--- src/rtl/elementwise_mult_lanes.sv ---
// Element-wise vector multiplier: M products computed L per cycle by a small
// IDLE/RUN/DONE sequencer over operands captured at start.
module elementwise_mult_lanes #(
  parameter int N      = 8,
  parameter int M      = 4,
  parameter int L      = 1,
  parameter int SIGNED = 0,
  parameter int CW     = 8
) (
  input  logic             clk,
  input  logic             rst_n,
  input  logic             start,
  input  logic [M*N-1:0]   a,
  input  logic [M*N-1:0]   b,
  output logic [M*2*N-1:0] result,
  output logic             busy,
  output logic             done,
  output logic [CW-1:0]    cycle_count
);

  localparam int NB = M / L;
  localparam int BW = (NB > 1) ? $clog2(NB) : 1;
  localparam int IW = (M > 1) ? $clog2(M) : 1;
  localparam logic [BW-1:0] LAST = BW'(NB - 1);

  typedef enum logic [1:0] {IDLE, RUN, DONE} state_t;

  state_t         state;
  logic [BW-1:0]  batch;
  logic [N-1:0]   op_a [M];
  logic [N-1:0]   op_b [M];
  logic [2*N-1:0] res  [M];
  logic [IW-1:0]  lane_idx  [L];
  logic [2*N-1:0] lane_prod [L];

  // Operands are widened to 2N bits (sign- or zero-extended); the low 2N bits
  // of the product are then exact for both signed and unsigned modes.
  for (genvar gi = 0; gi < L; gi++) begin : g_lane
    logic [2*N-1:0] xa;
    logic [2*N-1:0] xb;
    assign lane_idx[gi]  = IW'(int'(batch) * L + gi);
    assign xa = {{N{(SIGNED != 0) && op_a[lane_idx[gi]][N-1]}}, op_a[lane_idx[gi]]};
    assign xb = {{N{(SIGNED != 0) && op_b[lane_idx[gi]][N-1]}}, op_b[lane_idx[gi]]};
    assign lane_prod[gi] = xa * xb;
  end

  for (genvar gi = 0; gi < M; gi++) begin : g_pack
    assign result[gi*2*N +: 2*N] = res[gi];
  end

  always_ff @(posedge clk or negedge rst_n) begin
    if (!rst_n) begin
      state       <= IDLE;
      batch       <= '0;
      cycle_count <= '0;
      busy        <= 1'b0;
      done        <= 1'b0;
      for (int i = 0; i < M; i++) begin
        op_a[i] <= '0;
        op_b[i] <= '0;
        res[i]  <= '0;
      end
    end else begin
      case (state)
        IDLE: begin
          done <= 1'b0;
          if (start) begin
            for (int i = 0; i < M; i++) begin
              op_a[i] <= a[i*N +: N];
              op_b[i] <= b[i*N +: N];
            end
            batch       <= '0;
            cycle_count <= '0;
            busy        <= 1'b1;
            state       <= RUN;
          end
        end
        RUN: begin
          for (int j = 0; j < L; j++) begin
            res[lane_idx[j]] <= lane_prod[j];
          end
          batch       <= batch + BW'(1);
          cycle_count <= cycle_count + CW'(1);
          if (batch == LAST) begin
            done  <= 1'b1;
            state <= DONE;
          end
        end
        DONE: begin
          done  <= 1'b0;
          busy  <= 1'b0;
          state <= IDLE;
        end
        default: begin
          done  <= 1'b0;
          busy  <= 1'b0;
          state <= IDLE;
        end
      endcase
    end
  end

endmodule

--- config.mk ---
export PLATFORM = asap7
export DESIGN_NAME = elementwise_mult_lanes
export DESIGN_NICKNAME = d
export VERILOG_FILES = /design/src/rtl/elementwise_mult_lanes.sv
export SDC_FILE = /design/constraint.sdc
export NUM_CORES = 1
export LEC_CHECK = 0
export BUFFER_PORTS_ARGS = -buffer_cell BUFx2_ASAP7_75t_R
export CORE_ASPECT_RATIO = 1.75
export CORE_UTILIZATION = 53
export CORNER = BC
export DETAILED_ROUTE_END_ITERATION = 16
export PLACE_DENSITY = 0.79
export SLEW_MARGIN = 20
export SYNTH_ARGS = -nofsm -noshare
export SYNTH_HDL_FRONTEND = slang
export SYNTH_SLANG_ARGS = --single-unit
--- constraint.sdc ---
# times in ps, capacitances in fF
create_clock -name clk -period 600 [get_ports clk]
set_input_delay 90 -clock clk [delete_from_list [all_inputs] [get_ports clk]]
set_output_delay 90 -clock clk [all_outputs]
set_load 5 [all_outputs]
Word level (Yosys, flattened, before mapping). Cells that the tools add are included.

Input port bits: 67. Latch bits: 0. Memories kept: 0. Memory bits (read-only): 0. Bits in registers: 142. Output and inout bits: 74. Word-level logic and storage cells: 55. Bits in writable memories: 0.

Order comparisons: 2. Reduce and logical (&&, ||, !) cells: 7. Muxes and demuxes: 20. $add $sub $neg: 2. Bitwise logic cells: 2. Equality and inequality tests: 4. Shift operators: 0. Multipliers: 1. Div/mod/pow operators: 0.

Operators by type and width (count): bitwise mux 64 bit (1); two-way mux 8 bit (5); binary-select mux 8 bit (select 2 bit) (2); demux 16 bit (select 2 bit) (1); multiplier 8 x 8 -> 16 bit (1); two-way mux 16 bit (1); one-hot mux 8 bit (2 select lines) (1); adder 8 x 1 -> 8 bit, second input constant (1); one-hot mux 2 bit (2 select lines) (2); AND reduction 2 bit (4); two-way mux 2 bit (3); inequality test 2 bit, second input constant (2); >= comparator 3 bit, second input constant (1); less-than comparator 3 x 1 -> 1 bit, second input constant (1); two-way mux 1 bit (3); inverter 2 -> 3 bit (1); adder 2 x 1 -> 2 bit, second input constant (1); equality test 2 x 1 -> 1 bit, second input constant (1); equality test 2 bit, second input constant (1); logical NOT 2 bit (1); one-hot mux 1 bit (2 select lines) (1); nonzero test 2 bit (1); logical AND 1 bit (1); inverter 1 bit (1).

Logic depth before layout (Yosys ltp).
Depth after elaboration: 6. Gate-level depth with buffers: 22. Depth with buffers taken out: 20.

Worst setup path after synthesis. No wires, ideal clock.

Path type: reg-to-reg. Start point: register batch[0]. End point: register res (netlist bit result[14]). Arrival time: 579.8 ps. Library setup time: 14.8 ps. Path buffers: 3. Stages on the path, launching flop included: 23. Path slack: 5.5 ps. Clock period less this slack: 594.5 ps. Data required time: 585.2 ps. Cells stage by stage: DFFASRHQNx1 -> BUFx2 -> BUFx2 -> BUFx2 -> NAND2x1 -> OA211x2 -> AO21x1 -> AND2x2 -> FAx1 -> INVx1 -> FAx1 -> INVx1 -> FAx1 -> INVx1 -> FAx1 -> OR2x2 -> AND2x2 -> AO221x1 -> AO221x1 -> NAND2x1 -> AO32x1 -> XNOR2x1 -> AO21x1.

Cells in the longest elaborated chain, start to end: 6. Elaborated cells on any way between the ends: 14. Classes of those cells: 1 x mul; 2 x order compare; 9 x mux; 1 x bitwise; 1 x reduce/logical.

Ends and longest elaborated chain: start, declared (line 29) `logic [BW-1:0] batch;`; start signal, assigned (line 82) `batch <= batch + BW'(1);`; inverter 2 -> 3 bit (implied by the code) (*) (line 42, 43, 80); binary-select mux 8 bit (select 2 bit) (tied with other cells) (line 42) `assign xa = {{N{(SIGNED != 0) && op_a[lane_idx[gi]][N-1]}}, op_a[lane_idx[gi]]};`; two-way mux 8 bit (implied by the code) (tied with other cells) (2 in a row) (line 42); multiplier 8 x 8 -> 16 bit or demux 16 bit (select 2 bit) (tied branches) (line 44, 80); bitwise mux 64 bit (*) (line 80) `res[lane_idx[j]] <= lane_prod[j];`; end signal, assigned by index (line 80); end, declared (line 32) `logic [2*N-1:0] res [M];`.

Every way passes the cells marked *; elsewhere a longest branch is shown, timed or not. The select of a mux whose other input is x is not followed. A chain may end at the register's enable or synchronous reset.

Worst setup path in the final report. Ends and elaborated chain as after synthesis.

==> run_results.csv <==
group,metric,value,unit
clocking,root_buffer,"BUFx4",
worst_setup_path,crit_path_end_kind,"flip-flop",
yosys,netlist.area_leader.share,42.4,%
timing,fmax,1720,MHz
yosys,synth_cell_types,32,
timing,final-setup-viol-count,0,
layout,antennaDiodeCount,0,
route,wl_per_cell,1.85,um
placement,post-dp-hpwl,1.98,mm
grt,grt_pass1_wl,4.12,mm
route,firstDrtPassIters,3,
die,io_pins,141,
clocking,cts_tree,"done",
timing,relSlewSlack,35.3,%
clocking,ctsHtreeMaxLevel,4,
yosys,syn_inst,933,
timing,hold_viol,0,
yosys,syn_area,127,um^2
clocking,cts_hold_buf,0,
yosys,ys_seq_elements,142,
timing,final.min_clock_period,580,ps
layout,nets,1307,
route,postRouteAntennaNets,0,
worst_setup_path,required,648,ps
timing,tightestPinTransition,207,ps
grt,grt_pass1_vias,8281,
layout,fillers,1282,
layout,regArea,53.8,um^2
placement,routabilityCongestion,0.595,
run_status,status,"completed",
timing,drv_slew,0,
yosys,yosys.area.top_type,"DFFASRHQNx1",
worst_setup_path,critical_path_class,"flip-flop to flip-flop",
layout,area_delta_synth_final,19.7,%
grt,grt_max_degree,83,
worst_setup_path,crit_fanout,32,
layout,multi_input_area,62.7,um^2
route,wirelength,2.53,mm
clocking,cts_sinks,142,
yosys,synth-main-ff-cell,"DFFASRHQNx1",
worst_setup_path,cp.arrival,628,ps
layout,fin_area,152,um^2
die,start_util,53.7,%
min_path,hp-class,"input pin to asynchronous set/reset pin",
placement,place_area,145,um^2
route,drc_errors,0,
route,drtIter0Drc,252,
placement,io_buffers,140,
flow_run,drv_cap,0,
die,die-area,308,um^2
route,via_count,8479,
clocking,cts-buffers-inserted,17,
grt,gr-usage-all-layers,10.5,%
worst_setup_path,cp-startpoint,"batch[0]",
die,placementRows,75,
die,coreArea,236,um^2
clocking,clkSlewWorstSetupHoldPaths,13,ps
timing,fin_skew,4.35,ps
timing,setup_ws,19.9,ps
route,vias_per_cell,6.19,
clocking,clk_latency,64,ps
grt,grt.overflow.total,0,
yosys,syn_avg_cell_area,0.136,um^2
layout,drive_above_1_share,36.1,%
die,dieHeight,22.5,um
worst_setup_path,r2r-start,"batch[0]",
placement,dp_slack,18.4,ps
yosys,ys_seq_area_share,42.4,%
yosys,synthTopCellsByArea,"DFFASRHQNx1, AO21x1, AND2x2",
clocking,clk_path_buf_depth,2,
yosys,ys_async_sr_fraction,100,%
die,die_w,13.7,um
worst_setup_path,start_kind,"flip-flop",
timing,fin_crit_sh,96.7,%
timing,rsz0062_at_grt,"true",
yosys,synth_warnings,1,
[critical path, cell delays in order (launching register included)]
cell	delay (ps)
DFFASRHQNx1	54
BUFx10	28
NAND2x1	10
OA211x2	27
AO21x1	25
AND2x2	23
FAx1	31
INVx1	13
FAx1	31
INVx1	14
FAx1	47
INVx1	13
FAx1	65
OR2x2	26
AND2x2	16
AO221x1	24
AO221x1	29
NAND2x1	15
AO32x1	23
XNOR2x1	23
AO21x1	17
[cells in the final DEF (no fill, tap or decap), types with 18 or more instances in the layout]
cell type    synthesis  routed
AND2x2              85      85
AO21x1             110     110
BUFx2               40     140
DFFASRHQNx1        142     142
FAx1                33      33
INVx1              153     153
NAND2x1             65      65
NOR2x1              71      71
OA211x2             32      32
OA21x2              36      36
OR2x2               34      34
TIEHIx1              1     142
XNOR2x2             28      28
XOR2x2              18      18
[cell families (layout without fill, tap and decap cells)]
group                      Yosys count  in the layout  synth area share, %
AOI/OAI and AO/OA                  214            214                 17.2
xor gates and xnor gates            47             47                 5.95
adders and majority gates           42             42                 6.24
buffers and inverters              199            345                 8.24
DFF                                142            142                 42.4
other                                1            142               0.0345
and+or+nand+nor                    288            288                 19.9
[per-stage QoR]
step           utilization (%)  std cells  TNS, ps  hold slack [ps]
6_report                  64.3       1370        0             32.8
5_1_grt                   64.3       1370    -8.72             33.3
4_1_cts                   64.1       1364        0             34.5
3_5_place_dp              61.6       1332        0             39.1
3_3_place_gp              61.6       1332        0             38.6
2_1_floorplan                -       1074        0             37.2
[timing repair]
| item | 4_1_cts | 5_1_grt |
|---|---|---|
| setup buffers | 0 | 6 |
| endpoints found under the setup margin | 0 | 13 |
| resized for setup | 0 | 1 |
[layer usage]
| metal | vias to the layer above | routed length (um) | track usage (%) |
|---|---|---|---|
| M7 | - | 0 | 0 |
| M6 | 0 | 0 | 0 |
| M5 | 0 | 84 | 3.58 |
| M4 | 73 | 188 | 2.66 |
| M3 | 451 | 1450 | 24.8 |
| M2 | 4689 | 804 | 19.8 |
| M1 | 3266 | - | - |
[path summary, 6_finish.rpt]
kind	end	slack, ps	cells past startpoint
worst max-delay path	result[14]	20	20
worst min-delay path	op_b[23]	33	1
worst max register to register	result[14]	20	20
worst min register to register	result[63]	40	1
max in group asynchronous	result[23]	440	2
min in group clk	op_b[7]	37	2
[cells in the mapped netlist (all sizes together) (2+ instances only)]
library cell	instances
OR3	14
OAI21	10
INV	154
NOR2	71
MAJ	9
OR2	34
XOR2	18
AND2	85
OA211	32
OR4	2
NAND2	65
AND3	17
AO21	110
XNOR2	29
OA21	36
BUF	45
AO221	4
DFFASRHQN	142
OA22	3
OAI22	5
AOI22	6
AOI21	4
AO32	2
FA	33
[layout make-up]
class	count	area share [%]
Multi-Input combinational cell	591	41.3
Sequential cell	142	35.4
Timing Repair Buffer	159	8.01
Inverter	154	4.44
Tie cell	142	4.09
Tap cell	150	2.88
Clock buffer	21	2.73
Clock inverter	11	1.17
[registers in the layout, summed over array words and instances, names as in the netlist]
name	count
done	1
cycle_count	8
result	64
state	2
op_b	32
busy	1
batch	2
op_a	32
Power is left out: the tool's default activity adds up to more than one toggle a clock period on the data nets, which glitch-free logic cannot reach.
